--- src/rtl/wb_serial_divider_v2.sv ---
// Wishbone-mapped restoring divider: one quotient bit per clock, signed or unsigned,
// with divide-by-zero result, abort, overrun status and a completion interrupt.
module wb_serial_divider_v2 #(
   parameter int         WBW  = 32,
   parameter int         XLEN = 32,
   parameter logic [3:0] BASE = 4'h3
) (
   input  logic             clk_i,
   input  logic             reset_i,
   input  logic             wbs_stb_i,
   input  logic             wbs_cyc_i,
   input  logic             wbs_we_i,
   input  logic [WBW/8-1:0] wbs_sel_i,
   input  logic [WBW-1:0]   wbs_adr_i,
   input  logic [WBW-1:0]   wbs_dat_i,
   output logic             wbs_ack_o,
   output logic [WBW-1:0]   wbs_dat_o,
   output logic             busy_o,
   output logic             done_o,
   output logic             irq_o
);

   localparam int             CW  = $clog2(XLEN);
   localparam logic [WBW-1:0] BAD = WBW'(32'h0BAD_0BAD);

   typedef enum logic [1:0] {S_IDLE, S_PREP, S_CALC, S_FIXUP} state_t;

   state_t            r_state;
   logic              r_ack, r_start, r_done;
   logic [WBW-1:0]    r_rdata;
   logic [XLEN-1:0]   r_dividend, r_divisor, r_quotient, r_remainder;
   logic              r_signed, r_ien, r_fini, r_div0, r_overrun;
   logic [XLEN-1:0]   r_a, r_b, r_quo, r_rem, r_dvs;
   logic              r_sgn;
   logic [CW-1:0]     r_cnt;

   logic              w_req, w_hit, w_wr, w_rd, w_ctrl_wr, w_stat_rd;
   logic              w_busy, w_abort, w_start;
   logic [3:0]        w_off;
   logic [XLEN-1:0]   w_mask, w_a_mag, w_b_mag;
   logic              w_a_neg, w_b_neg, w_q_neg;
   logic [XLEN:0]     w_shift, w_diff;
   logic [WBW-1:0]    w_rdata;
   logic              w_unused;

   assign w_req     = wbs_stb_i & wbs_cyc_i & ~r_ack;
   assign w_hit     = (wbs_adr_i[WBW-1 -: 4] == BASE);
   assign w_off     = wbs_adr_i[5:2];
   assign w_wr      = w_req & wbs_we_i & w_hit;
   assign w_rd      = w_req & ~wbs_we_i;
   assign w_ctrl_wr = w_wr & (w_off == 4'd4);
   assign w_stat_rd = w_rd & w_hit & (w_off == 4'd5);
   assign w_busy    = (r_state != S_IDLE);
   assign w_abort   = w_ctrl_wr & wbs_dat_i[2];
   assign w_start   = w_ctrl_wr & wbs_dat_i[0] & ~wbs_dat_i[2];
   assign w_unused  = ^{wbs_adr_i, wbs_dat_i, wbs_sel_i};

   always_comb begin
      w_mask = '0;
      for (int i = 0; i < XLEN; i++) w_mask[i] = wbs_sel_i[i/8];
   end

   // Operands are magnitudes in signed mode; signs are restored in FIXUP.
   assign w_a_neg = r_sgn & r_a[XLEN-1];
   assign w_b_neg = r_sgn & r_b[XLEN-1];
   assign w_q_neg = w_a_neg ^ w_b_neg;
   assign w_a_mag = w_a_neg ? -r_a : r_a;
   assign w_b_mag = w_b_neg ? -r_b : r_b;
   assign w_shift = {r_rem, r_quo[XLEN-1]};
   assign w_diff  = w_shift - {1'b0, r_dvs};

   always_comb begin
      w_rdata = BAD;
      if (w_hit) begin
         case (w_off)
            4'd0:    w_rdata = WBW'(r_dividend);
            4'd1:    w_rdata = WBW'(r_divisor);
            4'd2:    w_rdata = WBW'(r_quotient);
            4'd3:    w_rdata = WBW'(r_remainder);
            4'd4:    w_rdata = WBW'({r_ien, 1'b0, r_signed, 1'b0});
            4'd5:    w_rdata = WBW'({r_overrun, r_div0, r_fini, w_busy});
            default: w_rdata = BAD;
         endcase
      end
   end

   // NOTE: sequential state uses non-blocking assignments only; later assignments in the
   // same block deliberately override earlier ones (e.g. FIXUP setting fini over a read-clear).
   always_ff @(posedge clk_i or posedge reset_i) begin
      if (reset_i) begin
         r_ack   <= 1'b0;
         r_rdata <= '0;
      end else begin
         r_ack <= w_req;
         if (w_rd) r_rdata <= w_rdata;
      end
   end

   always_ff @(posedge clk_i or posedge reset_i) begin
      if (reset_i) begin
         r_state     <= S_IDLE;
         r_start     <= 1'b0;
         r_done      <= 1'b0;
         r_dividend  <= '0;
         r_divisor   <= '0;
         r_quotient  <= '0;
         r_remainder <= '0;
         r_signed    <= 1'b0;
         r_ien       <= 1'b0;
         r_fini      <= 1'b0;
         r_div0      <= 1'b0;
         r_overrun   <= 1'b0;
         r_a         <= '0;
         r_b         <= '0;
         r_sgn       <= 1'b0;
         r_quo       <= '0;
         r_rem       <= '0;
         r_dvs       <= '0;
         r_cnt       <= '0;
      end else begin
         r_done  <= 1'b0;
         r_start <= w_start & ~w_busy;
         if (w_wr && w_off == 4'd0)
            r_dividend <= (r_dividend & ~w_mask) | (wbs_dat_i[XLEN-1:0] & w_mask);
         if (w_wr && w_off == 4'd1)
            r_divisor <= (r_divisor & ~w_mask) | (wbs_dat_i[XLEN-1:0] & w_mask);
         if (w_ctrl_wr) begin
            r_signed <= wbs_dat_i[1];
            r_ien    <= wbs_dat_i[3];
         end
         if (w_stat_rd) begin
            r_fini    <= 1'b0;
            r_overrun <= 1'b0;
         end
         if (w_start && w_busy) r_overrun <= 1'b1;

         if (w_abort && w_busy) begin
            r_state <= S_IDLE;
         end else begin
            case (r_state)
               S_IDLE: if (r_start) begin
                  r_state <= S_PREP;
                  r_a     <= r_dividend;
                  r_b     <= r_divisor;
                  r_sgn   <= r_signed;
                  r_fini  <= 1'b0;
                  r_div0  <= 1'b0;
               end
               S_PREP: begin
                  r_quo   <= w_a_mag;
                  r_dvs   <= w_b_mag;
                  r_rem   <= '0;
                  r_cnt   <= '0;
                  r_state <= (r_b == '0) ? S_FIXUP : S_CALC;
               end
               S_CALC: begin
                  r_rem   <= w_diff[XLEN] ? w_shift[XLEN-1:0] : w_diff[XLEN-1:0];
                  r_quo   <= {r_quo[XLEN-2:0], ~w_diff[XLEN]};
                  r_cnt   <= r_cnt + CW'(1);
                  if (r_cnt == CW'(XLEN-1)) r_state <= S_FIXUP;
               end
               S_FIXUP: begin
                  if (r_b == '0) begin
                     r_quotient  <= '1;
                     r_remainder <= r_a;
                     r_div0      <= 1'b1;
                  end else begin
                     r_quotient  <= w_q_neg ? -r_quo : r_quo;
                     r_remainder <= w_a_neg ? -r_rem : r_rem;
                  end
                  r_fini  <= 1'b1;
                  r_done  <= 1'b1;
                  r_state <= S_IDLE;
               end
               default: r_state <= S_IDLE;
            endcase
         end
      end
   end

   assign wbs_ack_o = r_ack;
   assign wbs_dat_o = r_rdata;
   assign busy_o    = w_busy;
   assign done_o    = r_done;
   assign irq_o     = r_fini & r_ien;

endmodule

--- config.mk ---
export PLATFORM = ihp-sg13g2
export DESIGN_NAME = wb_serial_divider_v2
export DESIGN_NICKNAME = d
export VERILOG_FILES = /design/src/rtl/wb_serial_divider_v2.sv
export SDC_FILE = /design/constraint.sdc
export NUM_CORES = 1
export LEC_CHECK = 0
export ABC_AREA = 0
export BUFFER_PORTS_ARGS = -buffer_cell sg13g2_buf_2
export CORE_UTILIZATION = 30
export DETAILED_ROUTE_END_ITERATION = 12
export PLACE_DENSITY_LB_ADDON = 0.08
export SYNTH_ARGS = -nofsm -noshare
export SYNTH_HDL_FRONTEND = slang
export SYNTH_SLANG_ARGS = --single-unit
--- constraint.sdc ---
create_clock -name clk_i -period 10.2 [get_ports clk_i]
set_input_delay 3.06 -clock clk_i [delete_from_list [all_inputs] [get_ports clk_i]]
set_output_delay 3.06 -clock clk_i [all_outputs]
set_load 0.1 [all_outputs]
--- ihp-sg13g2_excerpts/config.mk ---
# Some lines of ihp-sg13g2/config.mk
# The design's config.mk overrides what is set with ?=.
export DONT_USE_CELLS += \
sg13g2_lgcp_1 \
sg13g2_sighold \
sg13g2_slgcp_1 \
sg13g2_dfrbp_2
export IO_PLACER_V ?= Metal2
export IO_PLACER_H ?= Metal3
export CORE_MARGIN ?= 17.5
export PLACE_DENSITY ?= 0.65
export MIN_ROUTING_LAYER    ?= Metal2
export MAX_ROUTING_LAYER    ?= Metal5
--- ihp-sg13g2_excerpts/tech.lef ---
# Some lines of ihp-sg13g2/lef/sg13g2_tech.lef
LAYER Metal1
  TYPE ROUTING ;
  DIRECTION HORIZONTAL ;
  PITCH 0.42 ;
  WIDTH 0.16 ;
END Metal1
LAYER Metal2
  TYPE ROUTING ;
  DIRECTION VERTICAL ;
  PITCH 0.48 ;
  WIDTH 0.20 ;
END Metal2
LAYER Metal3
  TYPE ROUTING ;
  DIRECTION HORIZONTAL ;
  PITCH 0.42 ;
  WIDTH 0.20 ;
END Metal3
LAYER Metal4
  TYPE ROUTING ;
  DIRECTION VERTICAL ;
  PITCH 0.48 ;
  WIDTH 0.20 ;
END Metal4
LAYER Metal5
  TYPE ROUTING ;
  DIRECTION HORIZONTAL ;
  PITCH 0.42 ;
  WIDTH 0.20 ;
END Metal5
# Some lines of ihp-sg13g2/lef/sg13g2_stdcell.lef
SITE CoreSite
  CLASS CORE ;
  SIZE 0.48 BY 3.78 ;
END CoreSite
--- ihp-sg13g2_excerpts/setRC.tcl ---
# Some lines of ihp-sg13g2/setRC.tcl
# kohm/um and pF/um, for estimates until the routed wires are extracted.
set_layer_rc -layer Metal2 -resistance 2.53519E-03 -capacitance 1.69121E-04
set_layer_rc -layer Metal3 -resistance 1.54329E-03 -capacitance 1.82832E-04
set_layer_rc -layer Metal4 -resistance 6.31424E-04 -capacitance 1.66454E-04
set_layer_rc -layer Metal5 -resistance 6.84051E-04 -capacitance 8.57431E-05
set_wire_rc -signal -resistance 2.07259E-03 -capacitance 1.73072E-04
set_wire_rc -clock -resistance 2.48603E-03 -capacitance 1.44812E-04
--- ihp-sg13g2_excerpts/cells.lib ---
/* Parts of the Liberty data used for synthesis and timing (excerpt, values as in the source). It
   holds, for a selection of cell families, the type with the most total area after synthesis of run
   1. It also covers part of the worst setup path after layout of run 1. Some of that path's arcs
   have their delay table, with only the index points near the path's slews and loads. Everything
   else is left out. */
/* ihp-sg13g2/lib/sg13g2_stdcell_typ_1p20V_25C.lib */
library (sg13g2_stdcell_typ_1p20V_25C) {
  delay_model : table_lookup;
  capacitive_load_unit (1,pf);
  leakage_power_unit : "1pW";
  time_unit : "1ns";
  voltage_unit : "1V";
  input_threshold_pct_fall : 50;
  input_threshold_pct_rise : 50;
  nom_temperature : 25;
  nom_voltage : 1.2;
  output_threshold_pct_fall : 50;
  output_threshold_pct_rise : 50;
  slew_lower_threshold_pct_fall : 20;
  slew_lower_threshold_pct_rise : 20;
  slew_upper_threshold_pct_fall : 80;
  slew_upper_threshold_pct_rise : 80;
  operating_conditions (sg13g2_stdcell_typ_1p20V_25C) {
    process : 1;
    temperature : 25;
    voltage : 1.2;
  }
  lu_table_template (TIMING_DELAY_7x7ds1) {
    variable_1 : input_net_transition;
    variable_2 : total_output_net_capacitance;
  }
  cell (sg13g2_and4_1) {
    area : 14.5152;
    pin (X) {
      direction : "output";
      function : "(A*B*C*D)";
      timing () {
        related_pin : "D";
        timing_sense : positive_unate;
        timing_type : combinational;
        cell_rise (TIMING_DELAY_7x7ds1) {
          index_1 ("0.0186, 0.0966");
          index_2 ("0.0234, 0.039");
          values ( \
            "0.222515, 0.268042", \
            "0.250848, 0.296248" \
          );
        }
      }
    }
    pin (A) {
      direction : "input";
      capacitance : 0.00236977;
      rise_capacitance : 0.0023564;
      fall_capacitance : 0.00238314;
    }
    pin (B) {
      direction : "input";
      capacitance : 0.00249579;
      rise_capacitance : 0.00253026;
      fall_capacitance : 0.00246131;
    }
    pin (C) {
      direction : "input";
      capacitance : 0.00249119;
      rise_capacitance : 0.00253497;
      fall_capacitance : 0.00244741;
    }
    pin (D) {
      direction : "input";
      capacitance : 0.00249915;
      rise_capacitance : 0.00255237;
      fall_capacitance : 0.00244592;
    }
  }
  cell (sg13g2_buf_1) {
    area : 7.2576;
    cell_leakage_power : 110.317;
    pin (X) {
      direction : "output";
      function : "A";
      timing () {
        related_pin : "A";
        timing_sense : positive_unate;
        timing_type : combinational;
        cell_rise (TIMING_DELAY_7x7ds1) {
          index_1 ("0.0966, 0.174, 0.3294");
          index_2 ("0.0234, 0.039, 0.0648");
          values ( \
            "0.149228, 0.192875, 0.26469", \
            "0.170779, 0.214343, 0.286279", \
            "0.202704, 0.246186, 0.317797" \
          );
        }
      }
    }
    pin (A) {
      direction : "input";
      capacitance : 0.00226339;
      rise_capacitance : 0.00229273;
      fall_capacitance : 0.00223405;
    }
  }
  cell (sg13g2_dfrbpq_1) {
    area : 48.9888;
    cell_leakage_power : 510.516;
    pin (Q) {
      direction : "output";
      function : "IQ";
    }
    pin (CLK) {
      direction : "input";
      capacitance : 0.00276968;
      rise_capacitance : 0.00296935;
      fall_capacitance : 0.00253673;
    }
    pin (D) {
      direction : "input";
      capacitance : 0.00141962;
      rise_capacitance : 0.00140953;
      fall_capacitance : 0.00142972;
    }
    pin (RESET_B) {
      direction : "input";
      capacitance : 0.00508666;
      rise_capacitance : 0.00509659;
      fall_capacitance : 0.00507838;
    }
    ff (IQ,IQN) {
      clear : "RESET_B'";
      clocked_on : "CLK";
      next_state : "D";
    }
  }
  cell (sg13g2_mux2_1) {
    area : 18.144;
    cell_leakage_power : 246.339;
    pin (X) {
      direction : "output";
      function : "(!S*A0)+(S*A1)";
    }
    pin (A0) {
      direction : "input";
      capacitance : 0.00278055;
      rise_capacitance : 0.00282301;
      fall_capacitance : 0.00273808;
    }
    pin (A1) {
      direction : "input";
      capacitance : 0.00288461;
      rise_capacitance : 0.0029269;
      fall_capacitance : 0.00284232;
    }
    pin (S) {
      direction : "input";
      capacitance : 0.00505031;
      rise_capacitance : 0.00509659;
      fall_capacitance : 0.00500403;
    }
  }
  cell (sg13g2_nand2_1) {
    area : 7.2576;
    pin (Y) {
      direction : "output";
      function : "!(A*B)";
      timing () {
        related_pin : "B";
        timing_sense : negative_unate;
        timing_type : combinational;
        cell_fall (TIMING_DELAY_7x7ds1) {
          index_1 ("0.0186, 0.0966, 0.174");
          index_2 ("0.039, 0.0648");
          values ( \
            "0.191859, 0.297118", \
            "0.229528, 0.335047", \
            "0.264002, 0.370969" \
          );
        }
      }
    }
    pin (A) {
      direction : "input";
      capacitance : 0.00288593;
      rise_capacitance : 0.00292764;
      fall_capacitance : 0.00284422;
    }
    pin (B) {
      direction : "input";
      capacitance : 0.00297812;
      rise_capacitance : 0.00309603;
      fall_capacitance : 0.0028602;
    }
  }
  cell (sg13g2_nor2_1) {
    area : 7.2576;
    pin (Y) {
      direction : "output";
      function : "!(A+B)";
      timing () {
        related_pin : "A";
        timing_sense : negative_unate;
        timing_type : combinational;
        cell_rise (TIMING_DELAY_7x7ds1) {
          index_1 ("0.0186, 0.0966");
          index_2 ("0.001, 0.0234");
          values ( \
            "0.0419479, 0.172917", \
            "0.0656106, 0.20404" \
          );
        }
      }
    }
    pin (A) {
      direction : "input";
      capacitance : 0.00304068;
      rise_capacitance : 0.00301218;
      fall_capacitance : 0.00306918;
    }
    pin (B) {
      direction : "input";
      capacitance : 0.00291906;
      rise_capacitance : 0.00299277;
      fall_capacitance : 0.00284534;
    }
  }
  cell (sg13g2_o21ai_1) {
    area : 9.072;
    cell_leakage_power : 126.64;
    pin (Y) {
      direction : "output";
      function : "!((A1+A2)*B1)";
    }
    pin (A1) {
      direction : "input";
      capacitance : 0.00337155;
      rise_capacitance : 0.00346418;
      fall_capacitance : 0.00327892;
    }
    pin (A2) {
      direction : "input";
      capacitance : 0.0033406;
      rise_capacitance : 0.00352754;
      fall_capacitance : 0.00315366;
    }
    pin (B1) {
      direction : "input";
      capacitance : 0.00320963;
      rise_capacitance : 0.00329962;
      fall_capacitance : 0.00311964;
    }
  }
  cell (sg13g2_xnor2_1) {
    area : 14.5152;
    cell_leakage_power : 194.767;
    pin (Y) {
      direction : "output";
      function : "!(A^B)";
    }
    pin (A) {
      direction : "input";
      capacitance : 0.00562179;
      rise_capacitance : 0.00565498;
      fall_capacitance : 0.0055886;
    }
    pin (B) {
      direction : "input";
      capacitance : 0.00508831;
      rise_capacitance : 0.00510961;
      fall_capacitance : 0.00506701;
    }
  }
}
Yosys cells after proc, flatten, opt, wreduce, memory -nomap -nowiden. Index checks and enable logic that the tools add are counted.

Output and inout bits: 36. Word-level logic and storage cells: 114. Register bits after elaboration: 336.

Equal/unequal tests: 14. Bitwise logic cells: 28. Multiplexer cells: 28. Reduce and logical (&&, ||, !) cells: 17. Add/subtract/negate cells: 6.

Operators by type and width (number): $mux W32 (8); $pmux W32 S6 (1); $neg A32 Y32 (4); $pmux W32 S2 (2); $and A32 B32 Y32 (3); $or A32 B32 Y32 (2); $sub A33 B32 Y33 (1); $logic_not A32 Y1 (1); $not A32 Y32 (1); $and A1 B1 Y1 (15); $eq A4 B2 Y1 const B (3); $mux W1 (10); $pmux W5 S2 (1); $eq A4 B3 Y1 const B (2); $pmux W2 S4 (1); $reduce_and A2 Y1 (4); $reduce_bool A2 Y1 (4); $mux W2 (3); $ne A3 B3 Y1 const B (2); $not A1 Y1 (6); $add A5 B1 Y5 const B (1); $eq A5 B5 Y1 const B (1); $eq A2 B2 Y1 const B (2); $eq A4 B1 Y1 const B (1); other kinds (9) (14).

Longest topological paths before layout. Gate-level depths: netlist of run 1.

Depth in word-level cells: 9. Depth in mapped cells: 18. Depth with buffers taken out: 12.

Worst setup path after synthesis of run 1. Ideal clock, no wire load.

Path kind: input -> register. From: in wbs_adr_i[4]. To: reg r_quo[16]. Stages: 13. Data arrival time: 4.455 ns. Library setup time: 0.139 ns. Slack: 5.606 ns. Path through: buf_1 -> nor2b_1 -> and2_1 -> and4_1 -> buf_1 -> nand2_1 -> nand2_1 -> nor2_1 -> nor2_1 -> buf_1 -> buf_1 -> nor3_1 -> a221oi_1.

Cells in the longest elaborated chain, start to end: 6.

RTL lines: from (decl) (line 14) `input logic [WBW-1:0] wbs_adr_i,`; $eq A4 B3 Y1 (line 51) `assign w_ctrl_wr = w_wr & (w_off == 4'd4);`; $and A1 B1 Y1 (line 51); $and A1 B1 Y1 (line 54) `assign w_abort = w_ctrl_wr & wbs_dat_i[2];`; $logic_and A1 B1 Y1 (line 137) `if (w_abort && w_busy) begin`; $not A1 Y1 (no source line); $reduce_and A2 Y1 (no source line); to (signal assigned) (line 150) `r_quo <= w_a_mag;`; to (signal assigned) (line 158) `r_quo <= {r_quo[XLEN-2:0], ~w_diff[XLEN]};`; to (decl) (line 33) `logic [XLEN-1:0] r_a, r_b, r_quo, r_rem, r_dvs;`.

Every way passes these cells. A chain may end at the register's enable or synchronous reset.

Final worst setup path of run 1.
From: in wbs_adr_i[5]. To: reg r_remainder[20].

Cells in the longest elaborated chain, start to end: 6.

RTL lines: $eq A4 B3 Y1 (line 51); $and A1 B1 Y1 (line 51); $and A1 B1 Y1 (line 54); $logic_and A1 B1 Y1 (line 137); $not A1 Y1 (no source line); $reduce_and A2 Y1 (no source line); to (signal assigned) (line 165) `r_remainder <= r_a;`; to (signal assigned) (line 169) `r_remainder <= w_a_neg ? -r_rem : r_rem;`; to (decl) (line 31) `logic [XLEN-1:0] r_dividend, r_divisor, r_quotient, r_remainder;`.

Every way passes these cells.

Cells and area after synthesis of run 1, for the excerpt's cell types.
Cells by type: dfrbpq_1 (number 336, total area 16460.2 um^2); mux2_1 (number 134, total area 2431.3 um^2); xnor2_1 (number 132, total area 1916.0 um^2); o21ai_1 (number 188, total area 1705.5 um^2); buf_1 (number 210, total area 1524.1 um^2); nand2_1 (number 158, total area 1146.7 um^2); nor2_1 (number 137, total area 994.3 um^2); and4_1 (number 7, total area 101.6 um^2); other types (28) (number 838, total area 8756.1 um^2); total (number 2140, total area 35035.9 um^2).

Slew, load and delay along the final worst setup path of run 1. Loads are pin plus wire capacitance. Wire resistance can move a delay away from a plain table lookup.

Path kind: input -> register. Input arrival: 3.0600 ns.

Arcs: buf_2 (pins A -> X, edges fall -> fall, input wire delay 0.0001 ns, input transition 0.0002 ns, fanout 5, load capacitance 0.0233 pF, arc delay 0.0821 ns); nor2_1 (pins A -> Y, edges fall -> rise, input wire delay 0.0003 ns, input transition 0.0470 ns, fanout 5, load capacitance 0.0194 pF, arc delay 0.1601 ns); and2_1 (pins A -> X, edges rise -> rise, input wire delay 0.0000 ns, input transition 0.1741 ns, fanout 2, load capacitance 0.0088 pF, arc delay 0.1440 ns); and4_1 (pins D -> X, edges rise -> rise, input wire delay 0.0001 ns, input transition 0.0512 ns, fanout 4, load capacitance 0.0268 pF, arc delay 0.2440 ns); nand2_1 (pins B -> Y, edges rise -> fall, input wire delay 0.0006 ns, input transition 0.1280 ns, fanout 6, load capacitance 0.0500 pF, arc delay 0.2876 ns); nand3_1 (pins C -> Y, edges fall -> rise, input wire delay 0.0022 ns, input transition 0.2892 ns, fanout 6, load capacitance 0.0314 pF, arc delay 0.2460 ns); buf_1 (pins A -> X, edges rise -> rise, input wire delay 0.0008 ns, input transition 0.1896 ns, fanout 8, load capacitance 0.0643 pF, arc delay 0.2854 ns); buf_1 (pins A -> X, edges rise -> rise, input wire delay 0.0039 ns, input transition 0.2660 ns, fanout 8, load capacitance 0.0431 pF, arc delay 0.2437 ns); buf_1 (pins A -> X, edges rise -> rise, input wire delay 0.0016 ns, input transition 0.1813 ns, fanout 8, load capacitance 0.0398 pF, arc delay 0.2174 ns); buf_1 (pins A -> X, edges rise -> rise, input wire delay 0.0011 ns, input transition 0.1678 ns, fanout 7, load capacitance 0.0365 pF, arc delay 0.2052 ns); nor2_1 (pins B -> Y, edges rise -> fall, input wire delay 0.0007 ns, input transition 0.1546 ns, fanout 1, load capacitance 0.0042 pF, arc delay 0.0651 ns); a22oi_1 (pins B2 -> Y, edges fall -> rise, input wire delay 0.0000 ns, input transition 0.0440 ns, fanout 1, load capacitance 0.0043 pF, arc delay 0.0778 ns); o21ai_1 (pins B1 -> Y, edges rise -> fall, input wire delay 0.0000 ns, input transition 0.0960 ns, fanout 1, load capacitance 0.0043 pF, arc delay 0.0678 ns).

Data arrival time: 5.3978 ns. Required time: 10.3572 ns. Slack: 4.9594 ns.

==> results of run 1 <==
[worst max path at each step]
stage	startpoint	end	slack (ps)	depth (start not counted)
after floorplan	reset_i	done_o$_DFF_PP0_	1270	1
after global placement	wbs_adr_i[5]	r_remainder[21]$_DFFE_PP0P_	4700	13
after detailed placement	wbs_adr_i[28]	r_rem[25]$_DFFE_PP0P_	4710	13
after CTS	wbs_adr_i[28]	r_rem[20]$_DFFE_PP0P_	5060	13
after global routing	wbs_adr_i[5]	r_remainder[20]$_DFFE_PP0P_	4790	13
final	wbs_adr_i[5]	r_remainder[20]$_DFFE_PP0P_	4960	13
[layout by cell type, fill, tap and decap left out, types with 57 or more instances in the layout]
master    instances
o21ai_1         188
buf_2            84
xnor2_1         132
buf_16           57
dfrbpq_1        336
nor2_1          137
mux2_1          134
inv_1           111
nand2_1         158
buf_1           196
a21oi_1         163
a22oi_1         101
[registers in the layout (all words and copies together), names as in the netlist, 2 cells and up]
name and cells:
r_quo 32, r_dividend 32, r_cnt 5, r_dvs 32
r_divisor 32, r_quotient 32, r_state 2, r_a 32
r_rem 32, r_b 32, r_remainder 32, wbs_dat_o 32
[report_power, final]
part	switching [mW]	internal, mW	total, mW
Clock	0.428	0.812	1.24
Combinational	0.520	0.323	0.842
Sequential	0.144	1.99	2.14
Total	1.09	3.13	4.22
[cell usage after synthesis]
cell type	n	area, µm²
a21o_1	46	584
a21oi_1	163	1480
a21oi_2	6	87.1
a221oi_1	36	523
a22oi_1	101	1100
and2_1	27	245
and3_1	13	165
and4_1	7	102
buf_1	210	1520
buf_16	1	45.4
buf_2	29	263
buf_4	23	334
buf_8	13	307
dfrbpq_1	336	16500
inv_1	111	604
mux2_1	134	2430
nand2_1	158	1150
nand2b_1	39	354
nand2b_2	2	29.0
nand3_1	37	336
nand3b_1	7	88.9
nand4_1	16	174
nor2_1	137	994
nor2_2	1	10.9
nor2b_1	31	281
nor2b_2	2	25.4
nor3_1	34	308
nor3_2	6	98.0
nor4_1	12	131
nor4_2	8	174
o21ai_1	188	1710
or2_1	9	81.6
or3_1	6	76.2
or4_1	10	145
xnor2_1	132	1920
xor2_1	49	711
[through the flow]
stage	area [µm²]	hold slack, ps	util
after floorplan	35000	260	-
after global placement	34800	281	0.299
after detailed placement	34800	276	0.299
after CTS	37300	292	0.322
after global routing	37300	308	0.322
final	37300	290	0.322
[kinds of logic (layout without fill, tap and decap cells)]
logic type      Yosys count  in the layout
buf+inv                 387            448
simple gates            562            562
mux                     134            134
xor+xnor                181            181
compound gates          540            540
flops                   336            336
[worst max-delay path: stages]
cell and delay (ps):
buf_2 80, nor2_1 160, and2_1 140, and4_1 240
nand2_1 290, nand3_1 250, buf_1 290, buf_1 240
buf_1 220, buf_1 210, nor2_1 70, a22oi_1 80
o21ai_1 70
[final cells by class]
| type | count | area [µm²] |
|---|---|---|
| Fill cell | 7568 | 78800 |
| Sequential cell | 336 | 16500 |
| Multi-Input combinational cell | 1417 | 15500 |
| Clock buffer | 57 | 2590 |
| Timing Repair Buffer | 280 | 2180 |
| Inverter | 111 | 604 |
[metal layers]
| metal | vias to the layer above | share of wire | routed length [µm] |
|---|---|---|---|
| Metal4 | 2 | 0.011 | 904 |
| Metal2 | 7029 | 0.49 | 41500 |
| Metal1 | 7622 | - | - |
| Metal5 | - | 0.000035 | 3 |
| Metal3 | 175 | 0.50 | 42300 |
==> key figures, run 1 <==
Synth
  • Compound-Gate Fraction of Synth Area: 0.156
  • Synth Net Count: 2,213
  • Xor/xnor cell area share of the yosys netlist: 0.0750
  • Post-synthesis sequential area ratio: 0.470
  • Mapped cell area: ~35,000 µm²
  • Yosys reg bits: 336
  • Avg Inst Size Synth: 16.4 µm²
  • Ys Warns: 1
  • Mux contribution to synthesized area: 0.0694
  • Synth Instances: 2,140
  • Largest family of logic cells by synthesized area: compound AO/OA/AOI/OAI gates
  • Simple-Gate Fraction of Synth Area: 0.142
  • Distinct cell type count after synthesis: 36

Power and ir drop
  • LEAKAGE: 5110 nW
  • Maximum vdd drop: 0.00191 V
  • Total power: 4.22 mW
  • Power per cell area: 113 nW/µm²

Placement
  • HPWL after detailed placement: 66,900 µm
  • I/O Buffers: 84
  • Inst Count DP: 2,144
  • Placer Congestion: about 0.47
  • Place WS: 4710 ps

STA
  • Slew @ Worst Pin: 961 ps
  • RSZ-0062 raised after global routing: false
  • Fmax: 191 MHz
  • Worst setup margin: 4960 ps
  • Setup TNS: 0 ps
  • Slew Limit Fails: 0
  • Max-fanout violation count: 0
  • Count of final setup violators: 0
  • Slew HR: 0.617
  • Clk_skew: 9.25 ps
  • Tmin final: 5240 ps
  • Final period util: 0.514
  • Final hold viol count: 0

Floorplan
  • DIE HEIGHT: ~380 µm
  • Die area: 142,000 µm²
  • Rows: 90
  • Core Box Area: between 100,000 and 150,000 µm²
  • Starting Density: 0.302
  • Tap cells: 0
  • Ports: ~110
  • Chip width: 377 µm

Drt
  • DR vias/cell: 6.74
  • Via count: ~15,000
  • Drt first pass iters: 5
  • Avg WL per Cell: around 38 µm
  • First DRT Iteration DRCs: around 710
  • Routed Antenna Nets: 0
  • Final wirelength: 84,700 µm
  • Residual DRC: 0

Min path
  • Hold Path Origin: r_remainder[10]$_DFFE_PP0P_
  • HP Class: flip-flop to flip-flop
  • WHS Path Cells: 2
  • Hold Path Sink: r_remainder[10]$_DFFE_PP0P_

Worst setup path
  • Worst R2R Setup Slack: 6710 ps
  • Kind of critical path: input port to flip-flop
  • CP max FO: 8
  • Crit path DAT: 5400 ps
  • RR Endpoint: r_remainder[1]$_DFFE_PP0P_
  • Worst R2R Start: r_b[0]$_DFFE_PP0P_
  • Startpoint types: input port
  • Worst setup EP type: flip-flop
  • FF-to-FF path depth: 14
  • Data required, critical path: 10,360 ps

GRT
  • Metal3 Usage GRT: 0.140
  • Busiest layer in global routing: Metal2
  • First-pass GRT wire length: 125,000 µm
  • GRT overflow: 0
  • GRT Total Usage: 0.0778
  • Initial antenna violation count: 0
  • Metal2 usage: 0.173
  • Metal4 Usage GRT: 0.000503
  • Number of global-route vias before repair: 16,000
  • Pin count of the biggest net entering global routing: 9

Clocking
  • Inserted Clock Buffers: 51
  • CTS resizes: 0
  • CTS Hold Bufs: 0
  • Setup Buffers After CTS: 0
  • # clock sinks: between 300 and 400
  • H-tree levels: 3
  • Clk slew on worst S/H paths: 20 ps
  • CTS tree: done
  • Worst-Skew Late Latency: 290 ps
  • Root buf cell: buf_16
  • Max Root-Sink Buffers: 3

Finish
  • Non-Filler Instances: 2,201
  • Share of cells above drive strength 1: 0.0754
  • Area grow syn2layout: 6.56%
  • Antenna cells: 0
  • Final nets: 2,270

Run status
  • Status: finished, final reports clean

Flow run
  • Max-Cap Viols: 0
Note: power is estimated with default switching activity, not from simulation.
==> inputs of run 2 (changes only) <==
- clock period: 10.2 -> 4.7 ns (I/O delays scaled with it)
==> run 2 against run 1 <==
Compared with the run above: die area did not move; sequential share of layout area fell by 0.060 points; first-iteration DRC count fell by 16%; critical path type is now flip-flop to flip-flop; highest routed layer unchanged.
==> key figures, run 2 (synthesized netlist as in run 1, its figures left out) <==
Finish
  • Area grow syn2layout: 6.70%
  • Share of cells above drive strength 1: 0.0780
  • Layout filler cell count: ~7,600
  • Most frequent cells in the layout: dfrbpq_1 (336), buf_1 (195), o21ai_1 (188)
  • Cell area after layout: between 30,000 and 40,000 µm²
  • Most common cell after layout, fill and taps aside: dfrbpq_1
  • Final nets: between 2,000 and 2,500
  • Non-Filler Instances: roughly 2,200

Drt
  • Routed Antenna Nets: 0
  • Drt first pass iters: 5
  • Residual DRC: 0
  • DR vias/cell: 6.76
  • First DRT Iteration DRCs: around 590
  • Via count: 14,900
  • Avg WL per Cell: 38.1 µm
  • Final wirelength: 84,100 µm

Min path
  • HP Class: flip-flop to flip-flop
  • Hold Path Sink: r_remainder[11]$_DFFE_PP0P_
  • WHS Path Cells: 2
  • Hold Path Origin: r_remainder[11]$_DFFE_PP0P_

Clocking
  • CTS Hold Bufs: 0
  • Root buf cell: buf_16
  • Inserted Clock Buffers: 51
  • # clock sinks: 336
  • CTS resizes: 0
  • Clk slew on worst S/H paths: 30 ps
  • Max Root-Sink Buffers: 3
  • Worst-Skew Late Latency: 290 ps
  • CTS tree: done
  • H-tree levels: 3
  • Setup Buffers After CTS: 0

STA
  • Hold Slack: 288 ps
  • Final hold viol count: 0
  • Fmax: 292 MHz
  • RSZ-0062 raised after global routing: false
  • Slew Limit Fails: 0
  • Setup TNS: 0 ps
  • Slew @ Worst Pin: roughly 650 ps
  • Max-fanout violation count: 0
  • Clk_skew: 8.73 ps
  • Slew HR: 0.743
  • Tmin final: 3420 ps
  • Count of final setup violators: 0
  • Final period util: 0.728

GRT
  • Number of global-route vias before repair: 16,000
  • First-pass GRT wire length: ~120,000 µm
  • GRT overflow: 0
  • GRT Total Usage: 0.0771
  • Initial antenna violation count: 0
  • Pin count of the biggest net entering global routing: 9

Placement
  • Placer Congestion: 0.465
  • Area after DPL: ~35,000 µm²
  • Inst Count DP: between 2,000 and 2,500
  • HPWL after detailed placement: roughly 67,000 µm
  • I/O Buffers: 84

Worst setup path
  • FF-to-FF path depth: 14
  • Kind of critical path: flip-flop to flip-flop
  • CP max FO: 8
  • RR Endpoint: r_remainder[3]$_DFFE_PP0P_
  • Worst R2R Setup Slack: 1280 ps
  • Data required, critical path: 4860 ps
  • Startpoint types: flip-flop
  • Worst setup EP type: flip-flop
  • Crit path DAT: 3590 ps
  • Worst R2R Start: r_b[0]$_DFFE_PP0P_

Floorplan
  • Die area: 142,000 µm²
  • Tap cells: 0
  • Ports: 109
  • Rows: 90
  • Starting Density: 0.302
  • Core Box Area: 116,000 µm²
  • DIE HEIGHT: 377 µm
  • Chip width: 377 µm

Flow run
  • Max-Cap Viols: 0

Power and ir drop
  • Total power: 9.18 mW
  • Power per cell area: between 200 and 250 nW/µm²
  • LEAKAGE: 5100 nW
  • Maximum vdd drop: 0.00767 V

Run status
  • Status: finished, final reports clean
run 2: cell count changes in the layout (fill, tap and decap cells not counted), sizes merged:
cell and change:
buf +4, antennanp +1
run 2: cell type report:
class	count	area [µm²]	area share
Multi-Input combinational cell	1417	15500	0.415
Antenna cell	1	5.44	0.000146
Timing Repair Buffer	284	2230	0.0596
Inverter	111	606	0.0162
Clock buffer	57	2590	0.0692
Sequential cell	336	16500	0.440
run 2: how the worst max path moves through the flow:
stage / to / startpoint
floorplan: done_o$_DFF_PP0_ / reset_i
global placement: r_quo[20]$_DFFE_PP0P_ / wbs_adr_i[28]
detailed placement: r_quo[23]$_DFFE_PP0P_ / wbs_adr_i[28]
CTS: r_remainder[1]$_DFFE_PP0P_ / r_b[0]$_DFFE_PP0P_
global route: r_remainder[6]$_DFFE_PP0P_ / r_b[0]$_DFFE_PP0P_
finish: r_remainder[3]$_DFFE_PP0P_ / r_b[0]$_DFFE_PP0P_
run 2: through the flow:
| step | worst slack [ps] | util |
|---|---|---|
| after floorplan | 226 | - |
| after CTS | 1160 | 0.322 |
| after global routing | 841 | 0.322 |
| final | 1280 | 0.322 |
| after global placement | 1040 | 0.300 |
| after detailed placement | 1030 | 0.300 |
run 2: worst max-delay path, cell delays in order, from the launching register on:
cell and delay, ps:
dfrbpq_1 240, nor4_2 200, nand4_1 370, nor4_2 240, and4_1 270, and4_1 310, nand4_1 230, nand2b_2 230
nor3_2 410, buf_2 200, buf_1 150, buf_1 180, nor2_1 110, a21oi_1 80, o21ai_1 60
run 2: per-layer routing:
layer	routed length, µm	GRT usage	up-vias
Metal1	-	-	7638
Metal2	41400	0.174	7110
Metal3	41700	0.137	155
Metal4	1010	0	2
Metal5	5	0	-
run 2: power by group:
group          switching, mW  total (mW)  internal [mW]
Clock                  0.933        2.70           1.76
Combinational           1.14        1.85          0.705
Sequential             0.310        4.63           4.32
==> inputs of run 3 (changes only) <==
- clock period: 4.7 -> 3.1 ns (I/O delays scaled with it)
==> run 3 against run 2 <==
Compared with the run above: worst setup slack lost 970 ps; final cell count grew 2.0%; routed wire length grew 0.48%; non-clock buffer count grew 46; critical endpoint is now r_rem[3]$_DFFE_PP0P_; power grew 53%; critical path type unchanged; highest routed layer is now Metal4.
==> key figures, run 3 (synthesized netlist as in run 1, its figures left out) <==
Run status
  • Status: finished, final reports clean

Power and ir drop
  • Maximum vdd drop: about 0.0061 V
  • LEAKAGE: 5080 nW
  • Power per cell area: 370 nW/µm²

STA
  • Tmin final: 2790 ps
  • RSZ-0062 raised after global routing: false
  • Count of final setup violators: 0
  • Hold Slack: around 290 ps
  • Final hold viol count: 0
  • Clk_skew: 9.71 ps
  • Fmax: 358 MHz
  • Max-fanout violation count: 0
  • Slew @ Worst Pin: roughly 500 ps
  • Final period util: 0.900
  • Setup TNS: 0 ps
  • Slew HR: 0.799
  • Slew Limit Fails: 0

GRT
  • First-pass GRT wire length: 125,000 µm
  • Initial antenna violation count: 0
  • GRT overflow: 0
  • Busiest layer in global routing: Metal2
  • Number of global-route vias before repair: 16,000
  • GRT Total Usage: 0.0772
  • Pin count of the biggest net entering global routing: 9
  • Metal3 Usage GRT: 0.139
  • Metal4 Usage GRT: 0
  • Metal2 usage: 0.172

Clocking
  • H-tree levels: 3
  • Clk slew on worst S/H paths: around 30 ps
  • CTS resizes: 0
  • CTS tree: done
  • CTS Hold Bufs: 0
  • Setup Buffers After CTS: 0
  • Worst-Skew Late Latency: 290 ps
  • # clock sinks: 336
  • Root buf cell: buf_16
  • Max Root-Sink Buffers: 3
  • Inserted Clock Buffers: 51

Worst setup path
  • Worst-path cell with the longest stage delay: a21oi_1
  • Slowest stage delay, CP: about 300 ps
  • Startpoint types: flip-flop
  • Worst setup EP type: flip-flop
  • Kind of critical path: flip-flop to flip-flop
  • Crit path buf inv count: 2
  • CP top delay family: compound AO/OA/AOI/OAI gates
  • CP max FO: 8
  • Critical Path, Cell by Cell: xor2_1, nor4_1, nand2_1, nor3_1, a21oi_2, a21oi_1, nor4_1, nor3_1, a21o_1, buf_2, buf_1, a22oi_1, xnor2_1, o21ai_1
  • Crit path DAT: 2950 ps
  • Data required, critical path: around 3300 ps

Finish
  • Final nets: 2,320
  • Most common cell after layout, fill and taps aside: dfrbpq_1
  • Cell area after layout: around 38,000 µm²
  • Area grow syn2layout: 8.19%
  • Share of cells above drive strength 1: 0.0964
  • Most frequent cells in the layout: dfrbpq_1 (336), buf_1 (196), o21ai_1 (188)
  • Non-Filler Instances: between 2,000 and 2,500
  • Layout filler cell count: approximately 7,600
  • Antenna cells: 0

Floorplan
  • Die area: 142,000 µm²
  • DIE HEIGHT: 377 µm
  • Chip width: 377 µm
  • Starting Density: 0.302
  • Rows: 90
  • Core Box Area: ~120,000 µm²
  • Ports: 109
  • Tap cells: 0

Drt
  • First DRT Iteration DRCs: between 700 and 800
  • Routed Metal3 length: between 40,000 and 50,000 µm
  • Final wirelength: roughly 85,000 µm
  • WL Metal4: 749 µm
  • Residual DRC: 0
  • Drt first pass iters: 5
  • Metal2 wire length: 41,200 µm
  • Avg WL per Cell: 37.5 µm
  • DR vias/cell: around 6.6
  • Routed Antenna Nets: 0
  • Via count: 15,000

Placement
  • Placer Congestion: around 0.46
  • Area after DPL: 35,300 µm²
  • I/O Buffers: 84
  • HPWL after detailed placement: 67,600 µm
  • Inst Count DP: 2,194

Min path
  • HP Class: flip-flop to flip-flop

Flow run
  • Max-Cap Viols: 0
## run 3: per-layer routing
metal   share of wire  vias up
Metal1              -     7737
Metal4         0.0089        0
Metal5              0        -
Metal3           0.50      136
Metal2           0.49     7087
## run 3: worst paths after layout
kind	from	cells after the start	endpoint	slack, ps
worst max register to register	r_dvs[12]$_DFFE_PP0P_	14	r_rem[3]$_DFFE_PP0P_	310
max in group asynchronous	reset_i	5	r_rem[3]$_DFFE_PP0P_	1440
min in group asynchronous	reset_i	2	wbs_dat_o[22]$_DFFE_PP0P_	890
worst min register to register	r_remainder[8]$_DFFE_PP0P_	2	r_remainder[8]$_DFFE_PP0P_	290
worst max-delay path	r_dvs[12]$_DFFE_PP0P_	14	r_rem[3]$_DFFE_PP0P_	310
worst min-delay path	r_remainder[8]$_DFFE_PP0P_	2	r_remainder[8]$_DFFE_PP0P_	290
## run 3: cell type report
class | instances | area, µm² | area share
clock buffer | 57 | 2590 | 0.0682
inverter | 111 | 610 | 0.0161
sequential | 336 | 16500 | 0.434
timing repair buffer | 330 | 2750 | 0.0726
multi-input combinational | 1417 | 15500 | 0.409
## run 3: per-stage QoR
stage | setup WS, ps | power, mW | utilization
finish | 310 | 14.0 | 0.327
global route | 35.2 | 14.6 | 0.327
CTS | 236 | 14.1 | 0.327
detailed placement | 278 | 9.99 | 0.304
global placement | 255 | 9.98 | 0.304
floorplan | 503 | 9.19 | -
## run 3: worst register-to-register path, delay by kind of cell, from the launching register on
kind | cells | stage delay [ps]
AO/OA/AOI/OAI | 5 | 950
buffers and inverters | 2 | 360
XOR/XNOR | 2 | 240
flip-flops | 1 | 210
AND/OR/NAND/NOR | 5 | 910
## run 3: where the power goes
group / internal (mW) / switching, mW
registers: 6.56 / 0.447
clock network: 2.67 / 1.41
logic: 1.15 / 1.78
total: 10.4 / 3.63
